File: src/rtl/updown_button_counter.sv
// updown_button_counter: two-button up/down event counter with a 16-bit count.
// Each press of u increments and each press of d decrements c_out once,
// however long the button is held. Decrement saturates at zero.
// Build option: define TOP_SYSTEM_SAT_MAX_EN to saturate increment at 0xFFFF;
// otherwise increment at 0xFFFF wraps to 0x0000.
module updown_button_counter (
  input  logic                 clk,
  input  logic                 reset,
  input  logic                 u,
  input  logic                 d,
  output logic [15:0]          c_out
);

  localparam int unsigned CountW = 16;
  localparam logic [CountW-1:0] CountMax  = '1;
  localparam logic [CountW-1:0] CountZero = '0;
  localparam logic [CountW-1:0] CountOne  = CountW'(1);

  typedef enum logic [1:0] {
    IDLE = 2'd0,
    INC  = 2'd1,
    DEC  = 2'd2,
    HOLD = 2'd3
  } state_t;

  logic   u_meta;
  logic   u_s;
  logic   d_meta;
  logic   d_s;
  state_t state;
  logic [CountW-1:0] count_up_c;
  logic [CountW-1:0] count_down_c;

  // Two-flop synchronizers for the asynchronous button levels
  always_ff @(posedge clk) begin
    if (reset) begin
      u_meta <= 1'b0;
      u_s    <= 1'b0;
      d_meta <= 1'b0;
      d_s    <= 1'b0;
    end else begin
      u_meta <= u;
      u_s    <= u_meta;
      d_meta <= d;
      d_s    <= d_meta;
    end
  end

  // Next count values for an up or down event
  always_comb begin
    count_up_c   = c_out + CountOne;
    count_down_c = c_out;
`ifdef TOP_SYSTEM_SAT_MAX_EN
    if (c_out == CountMax) begin
      count_up_c = CountMax;
    end
`else
    if (c_out == CountMax) begin
      count_up_c = CountZero;
    end
`endif
    if (c_out != CountZero) begin
      count_down_c = c_out - CountOne;
    end
  end

  // Press FSM; count changes on the edge that registers INC or DEC
  always_ff @(posedge clk) begin
    if (reset) begin
      state <= IDLE;
      c_out <= CountZero;
    end else begin
      case (state)
        IDLE: begin
          if (u_s && !d_s) begin
            state <= INC;
            c_out <= count_up_c;
          end else if (!u_s && d_s) begin
            state <= DEC;
            c_out <= count_down_c;
          end else if (u_s && d_s) begin
            // simultaneous press is ignored until both are released
            state <= HOLD;
          end
        end
        INC, DEC: begin
          state <= HOLD;
        end
        HOLD: begin
          if (!u_s && !d_s) begin
            state <= IDLE;
          end
        end
        default: begin
          state <= IDLE;
        end
      endcase
    end
  end

endmodule

File: config.mk
export PLATFORM = asap7
export DESIGN_NAME = updown_button_counter
export DESIGN_NICKNAME = d
export VERILOG_FILES = /design/src/rtl/updown_button_counter.sv
export SDC_FILE = /design/constraint.sdc
export NUM_CORES = 1
export LEC_CHECK = 0
export ABC_AREA = 0
export BUFFER_PORTS_ARGS = -buffer_cell BUFx2_ASAP7_75t_R
export CAP_MARGIN = 0
export CORE_MARGIN = 1.2
export CORE_UTILIZATION = 35
export CORNER = BC
export CTS_CLUSTER_DIAMETER = 40
export CTS_CLUSTER_SIZE = 14
export DETAILED_ROUTE_END_ITERATION = 7
export PLACE_DENSITY_LB_ADDON = 0.15
export SLEW_MARGIN = 20
export SYNTH_ARGS = -nofsm -noshare
export SYNTH_HDL_FRONTEND = slang
export SYNTH_SLANG_ARGS = --single-unit
File: constraint.sdc
# times in ps, capacitances in fF
create_clock -name clk -period 240 [get_ports clk]
set_input_delay 48 -clock clk [delete_from_list [all_inputs] [get_ports clk]]
set_output_delay 48 -clock clk [all_outputs]
set_load 1 [all_outputs]
==> impl_metrics.env, run 1 <==
export IMPL_grt_pass1_wl_microns=860
export IMPL_final_hold_violation_count=0
export IMPL_p_sw_frac=0.380
export IMPL_start_kind="flip-flop"
export IMPL_min_delay_path_depth=2
export IMPL_cts_inserted_buffers=3
export IMPL_synthesis_area_per_instance_sq_um=0.121
export IMPL_postSynthRegisterBits=22
export IMPL_share_of_post_route_cells_with_drive_strength_above_1=0.348
export IMPL_synthesis_area_sq_um=25.4
export IMPL_min_period_over_period=0.848
export IMPL_vias=1914
export IMPL_status="finished, final reports clean"
export IMPL_worst_r2r_setup_slack_ps=36
export IMPL_worstSkewPairLatency_ps=38
export IMPL_cts_tree="built"
export IMPL_ctsResizeCount=0
export IMPL_powerDensity_mw_per_mm2=16200
export IMPL_setup_violations_final=0
export IMPL_tightest_slew_ps=68.7
export IMPL_port_buffers=19
export IMPL_power_sequential_fraction=0.368
export IMPL_clock_skew_final_ps=3.82
export IMPL_floorplan_initialDensity=0.372
export IMPL_ctsRootBufferMaster="BUFx2"
export IMPL_detailedRoute_firstPassIterationCount=3
export IMPL_end_kind="flip-flop"
export IMPL_htree_num_levels=1
export IMPL_cts_setup_buffers=0
export IMPL_grt_pass1_vias=1818
export IMPL_syn_inst=210
export IMPL_postCtsHoldBufs=0
export IMPL_cp_data_arrival_time_ps=231
export IMPL_synth_seq_area_share=0.253
export IMPL_static_leakage_power_nw=18.3
export IMPL_clkTransAtPathRegs_ps=32
export IMPL_cts_num_sinks=22
export IMPL_combinational_family_with_the_most_area_after_synthesis="simple AND/OR/NAND/NOR gates"
export IMPL_synth_compound_area_share=0.292
export IMPL_reg2reg_from="c_out[0]"
export IMPL_power_switching_mw=0.175
export IMPL_cts_max_path_buffers=2
export IMPL_dieWidth_microns=10.9
export IMPL_worstReg2RegEnd="c_out[14]"
export IMPL_asyncSetResetFlopFracSynth=0
export IMPL_finish_net_count=235
export IMPL_synth_fa_ha_area_frac=0
export IMPL_worstHoldPathType="input pin to flip-flop"
export IMPL_detailed_place_area_sq_um=28.1
export IMPL_finalWorstPathRequiredPeriod_ps=204
export IMPL_drt_vias_per_instance=6.60
export IMPL_internal_power_mw=0.285
export IMPL_number_of_primary_i_o_pins=20
export IMPL_worst_ep_required_time_ps=268
export IMPL_timing_hold_worst_endpoint="u_meta"
export IMPL_drt_total_wl_microns=530
export IMPL_yosysWarningCount=1
export IMPL_timing_setup_tns_ps=0
export IMPL_detailedRoute_firstIterationViolations=15
export IMPL_grt_max_degree=21
export IMPL_synth_flop_cell="DFFHQNx1"
export IMPL_core_sq_um=68.2
export IMPL_cap_viol_max_count=0
export IMPL_worstHoldStart="u"
export IMPL_final_std_cell_area_no_fill_sq_um=28.4
export IMPL_die_height_microns=10.9
export IMPL_area_growth_synth_to_final_pct=11.8
export IMPL_power_share_clock=0.149
export IMPL_synthesis_nets=214
export IMPL_gr_usage_all_layers=0.0549
export IMPL_pwr_share_comb=0.483
export IMPL_dp_hpwl_microns=399
export IMPL_maxSlewHeadroom=0.785
export IMPL_num_rows=30
export IMPL_postRouteAntennaNets=0
export IMPL_achievable_frequency_ghz=4.91
export IMPL_setup_repair_after_global_routing_missed_its_margin="false"
export IMPL_routedWlPerCell_microns=1.83
export IMPL_timing_final_max_slew_violations=0
export IMPL_gp_routability_congestion=0.519
export IMPL_global_route_overflow_total=0
export IMPL_vdd_drop_max_v=0.00361
export IMPL_simple_gate_area_share_of_the_yosys_netlist=0.330
export IMPL_post_synth_xor_area_fraction=0.0126
export IMPL_synth_cell_types=36
export IMPL_critical_path_max_fanout=7
export IMPL_drc=0
export IMPL_worst_r2r_cell_count=5
export IMPL_antenna_diode_count=0
export IMPL_crit_type="flip-flop to flip-flop"
export IMPL_floorplan_die_area_sq_um=119
-- cells in the final DEF, fill, tap and decap left out, drive strengths merged, types with 6 or more instances in the layout --
cell type / count
AND2: 12
AND3: 7
AO21: 19
AOI21: 6
AOI211: 6
BUF: 40
DFFHQN: 22
INV: 20
NAND2: 17
NOR2: 18
OA21: 6
OAI21: 6
OR3: 9
OR4: 6
-- area by class of cell --
class / count / area, sq um
flip-flops and latches: 22 / 6.42
inverters: 19 / 0.846
repair buffers: 37 / 2.96
well taps: 60 / 1.75
fillers: 385 / 39.8
clock buffers: 3 / 0.219
multi-input cells: 148 / 16.1
clock inverters: 1 / 0.0729
-- worst max-delay path by stage --
stage | slack, ps | cells after the start | startpoint | end
6_report | 36 | 5 | c_out[0] | c_out[14]
5_1_grt | 31 | 5 | c_out[0] | c_out[8]
4_1_cts | 37 | 5 | c_out[0] | c_out[14]
3_5_place_dp | 39 | 5 | c_out[0] | c_out[0]
3_3_place_gp | 41 | 5 | c_out[0] | c_out[8]
2_1_floorplan | 46 | 8 | c_out[1] | c_out[0]
-- stage by stage --
stage,utilization,instances,power [mW],hold slack (ps),setup slack (ps)
after global placement,0.412,286,0.397,32.9,41.3
after CTS,0.416,290,0.463,17.5,36.5
after global routing,0.416,290,0.478,16.2,31.4
after floorplan,-,210,0.374,32.8,45.5
after detailed placement,0.412,286,0.397,33.1,39.1
final,0.416,290,0.459,18.3,36.4
-- worst max-delay path, stage by stage (launching register included) --
cell	delay [ps]
DFFHQNx1	57
OR4x1	46
OR3x1	26
OA31x2	20
OR5x1	36
OAI21x1	7
-- synth_stat cells (4+ instances only) --
cell / instances / area, sq um
OA21x2: 6 / 0.612
AO21x1: 14 / 1.22
AO21x2: 5 / 0.510
AND3x1: 6 / 0.525
AOI21x1: 6 / 0.700
NAND2x1: 17 / 1.49
BUFx6f: 5 / 0.729
BUFx3: 4 / 0.350
DFFHQNx1: 22 / 6.42
BUFx2: 11 / 0.802
OAI21x1: 6 / 0.700
AOI211x1: 6 / 1.05
OR5x1: 4 / 0.467
OA211x2: 5 / 0.583
INVx1: 18 / 0.787
NOR2x1: 18 / 1.57
AND2x2: 11 / 0.962
AO22x1: 4 / 0.525
OR3x1: 7 / 0.612
AOI221x1: 4 / 0.816
OR4x1: 6 / 0.612
-- power by group through the flow --
| stage | sequential (mW) | clock (mW) | combinational (mW) |
|---|---|---|---|
| 5_1_grt | 0.170 | 0.0743 | 0.233 |
| 3_5_place_dp | 0.174 | 0 | 0.222 |
| 3_3_place_gp | 0.174 | 0 | 0.222 |
| 2_1_floorplan | 0.169 | 0 | 0.205 |
| 6_report | 0.169 | 0.0685 | 0.222 |
| 4_1_cts | 0.169 | 0.0710 | 0.223 |
-- registers in the layout, indices dropped and copies added, names as in the netlist --
register	cells
c_out	16
state	2
d_meta	1
d_s	1
u_meta	1
u_s	1
-- metal layers --
| layer | vias up | track usage | wire (microns) |
|---|---|---|---|
| M7 | - | 0 | 0 |
| M6 | 0 | 0 | 0 |
| M5 | 0 | 0.00894 | 8 |
| M4 | 11 | 0.0163 | 25 |
| M3 | 76 | 0.121 | 279 |
| M2 | 1049 | 0.116 | 216 |
| M1 | 778 | - | - |
-- kinds of logic (layout without fill, tap and decap cells) --
logic type / Yosys count / in the layout
flip-flops: 22 / 22
XOR/XNOR: 2 / 2
buffers and inverters: 40 / 60
AND/OR/NAND/NOR: 86 / 86
AO/OA/AOI/OAI: 60 / 60
Power figures use the tool's default switching activity.
==> run 2, diff against run 1 <==
==> constraint.sdc (replaced) <==
# times in ps, capacitances in fF
create_clock -name clk -period 200 [get_ports clk]
set_input_delay 40 -clock clk [delete_from_list [all_inputs] [get_ports clk]]
set_output_delay 40 -clock clk [all_outputs]
set_load 1 [all_outputs]
==> run 2 against run 1 <==
Compared with the run above:
- register-to-register slack got worse by 28 ps
- largest cell class unchanged
- critical endpoint unchanged
- global-route usage about the same
- critical path depth is the same
- non-clock buffer count grew 7
- wire length fell by 2.1%
==> impl_metrics.env, run 2 (synthesis gave the netlist of run 1 again) <==
export IMPL_status="finished, final reports clean"
export IMPL_htree_num_levels=1
export IMPL_num_fill_cells=366
export IMPL_vias=1928
export IMPL_detailedRoute_firstIterationViolations=39
export IMPL_ctsRootBufferMaster="BUFx2"
export IMPL_tightest_slew_ps=67.1
export IMPL_cts_max_path_buffers=2
export IMPL_wirelength_m2_microns=213
export IMPL_final_hold_violation_count=0
export IMPL_gr_usage_all_layers=0.0552
export IMPL_clock_skew_final_ps=3.68
export IMPL_critical_path_max_fanout=7
export IMPL_finalWorstPathRequiredPeriod_ps=191
export IMPL_routedWlPerCell_microns=1.75
export IMPL_cp_data_arrival_time_ps=221
export IMPL_global_route_overflow_total=0
export IMPL_cts_num_sinks=22
export IMPL_largest_register="c_out"
export IMPL_end_kind="flip-flop"
export IMPL_drt_total_wl_microns=519
export IMPL_timing_setup_tns_ps=0
export IMPL_worst_r2r_cell_count=5
export IMPL_die_height_microns=10.9
export IMPL_min_period_over_period=0.957
export IMPL_maxSlewHeadroom=0.790
export IMPL_number_of_primary_i_o_pins=20
export IMPL_clkTransAtPathRegs_ps=33
export IMPL_crit_chain="OR4x1 > OR3x1 > OA31x2 > OR5x1 > OAI21x1"
export IMPL_end_of_flow_core_utilization=0.426
export IMPL_antenna_diode_count=0
export IMPL_setup_repair_after_global_routing_missed_its_margin="false"
export IMPL_timing_hold_worst_endpoint="u_meta"
export IMPL_worstReg2RegEnd="c_out[14]"
export IMPL_cp_depth=5
export IMPL_finish_cell_count_without_fillers=297
export IMPL_cp_slowest_cell="DFFHQNx1"
export IMPL_critical_path_max_stage_delay_ps=50
export IMPL_finish_net_count=242
export IMPL_worstHoldStart="u"
export IMPL_wl_m4_microns=26
export IMPL_grt_pass1_vias=1885
export IMPL_gp_routability_congestion=0.531
export IMPL_port_buffers=19
export IMPL_vdd_drop_max_v=0.00377
export IMPL_num_rows=30
export IMPL_floorplan_die_area_sq_um=119
export IMPL_cp_num_buf_inv=0
export IMPL_route_m3_wl_microns=270
export IMPL_setup_slack_at_placement_ps=11.7
export IMPL_crit_type="flip-flop to flip-flop"
export IMPL_mostFrequentLayoutCells="BUFx3 (24), DFFHQNx1 (22), BUFx2 (22)"
export IMPL_drc=0
export IMPL_detailedRoute_firstPassIterationCount=2
export IMPL_min_delay_path_depth=2
export IMPL_timing_final_max_slew_violations=0
export IMPL_floorplan_initialDensity=0.372
export IMPL_layout_top_registers="c_out x16, state x2"
export IMPL_ctsResizeCount=0
export IMPL_worstSkewPairLatency_ps=38
export IMPL_postCtsHoldBufs=0
export IMPL_largest_register_ffs=16
export IMPL_achievable_frequency_ghz=5.22
export IMPL_drt_vias_per_instance=6.49
export IMPL_setup_violations_final=0
export IMPL_share_of_post_route_cells_with_drive_strength_above_1=0.367
export IMPL_fin_worst_hold_slack_ps=9.75
export IMPL_critical_path_top_delay_family="simple AND/OR/NAND/NOR gates"
export IMPL_start_kind="flip-flop"
export IMPL_postRouteAntennaNets=0
export IMPL_powerDensity_mw_per_mm2=19200
export IMPL_cts_setup_buffers=0
export IMPL_grt_max_degree=19
export IMPL_final_setup_slack_of_the_worst_path_ps=8.56
export IMPL_dp_hpwl_microns=405
export IMPL_mostFrequentLayoutCell="BUFx3"
export IMPL_dieWidth_microns=10.9
export IMPL_worstHoldPathType="input pin to flip-flop"
export IMPL_cap_viol_max_count=0
export IMPL_core_sq_um=68.2
export IMPL_worst_ep_required_time_ps=229
export IMPL_cts_inserted_buffers=3
export IMPL_cts_tree="built"
export IMPL_dp_cells=293
export IMPL_worst_r2r_setup_slack_ps=9
export IMPL_reg2reg_from="c_out[2]"
export IMPL_area_growth_synth_to_final_pct=14.5
export IMPL_grt_pass1_wl_microns=874
export IMPL_static_leakage_power_nw=19.4
[run 2: power by group]
group	internal (mW)	total, mW	switching, mW
clock network	0.0236	0.0843	0.0607
registers	0.188	0.201	0.0129
logic	0.135	0.274	0.139
total	0.347	0.559	0.213
[run 2: cell type report]
class,count,area (sq um),share of cell area
Clock inverter,1,0.0729,0.00251
Inverter,19,0.846,0.0291
Clock buffer,3,0.219,0.00753
Multi-Input combinational cell,148,16.1,0.555
Tap cell,60,1.75,0.0602
Timing Repair Buffer,44,3.63,0.125
Sequential cell,22,6.42,0.221
[run 2: worst max path at each step]
stage / slack, ps / endpoint / start
after floorplan: 6 / c_out[0] / c_out[1]
after global placement: 13 / c_out[14] / c_out[2]
after detailed placement: 12 / c_out[14] / c_out[2]
after CTS: 8 / c_out[14] / c_out[2]
after global routing: 4 / c_out[14] / c_out[2]
final: 9 / c_out[14] / c_out[2]
[run 2: metal layers]
metal / vias to the layer above / track usage / share of wire
M1: 792 / - / -
M2: 1055 / 0.118 / 0.41
M3: 70 / 0.120 / 0.52
M4: 11 / 0.0160 / 0.050
M5: 0 / 0.00963 / 0.017
M6: 0 / 0 / 0
M7: - / 0 / 0
[run 2: stage by stage]
step	cell area (sq um)	power [mW]
detailed placement	28.8	0.482
finish	29.1	0.559
global route	29.1	0.580
global placement	28.8	0.484
CTS	29.1	0.561
floorplan	25.4	0.449
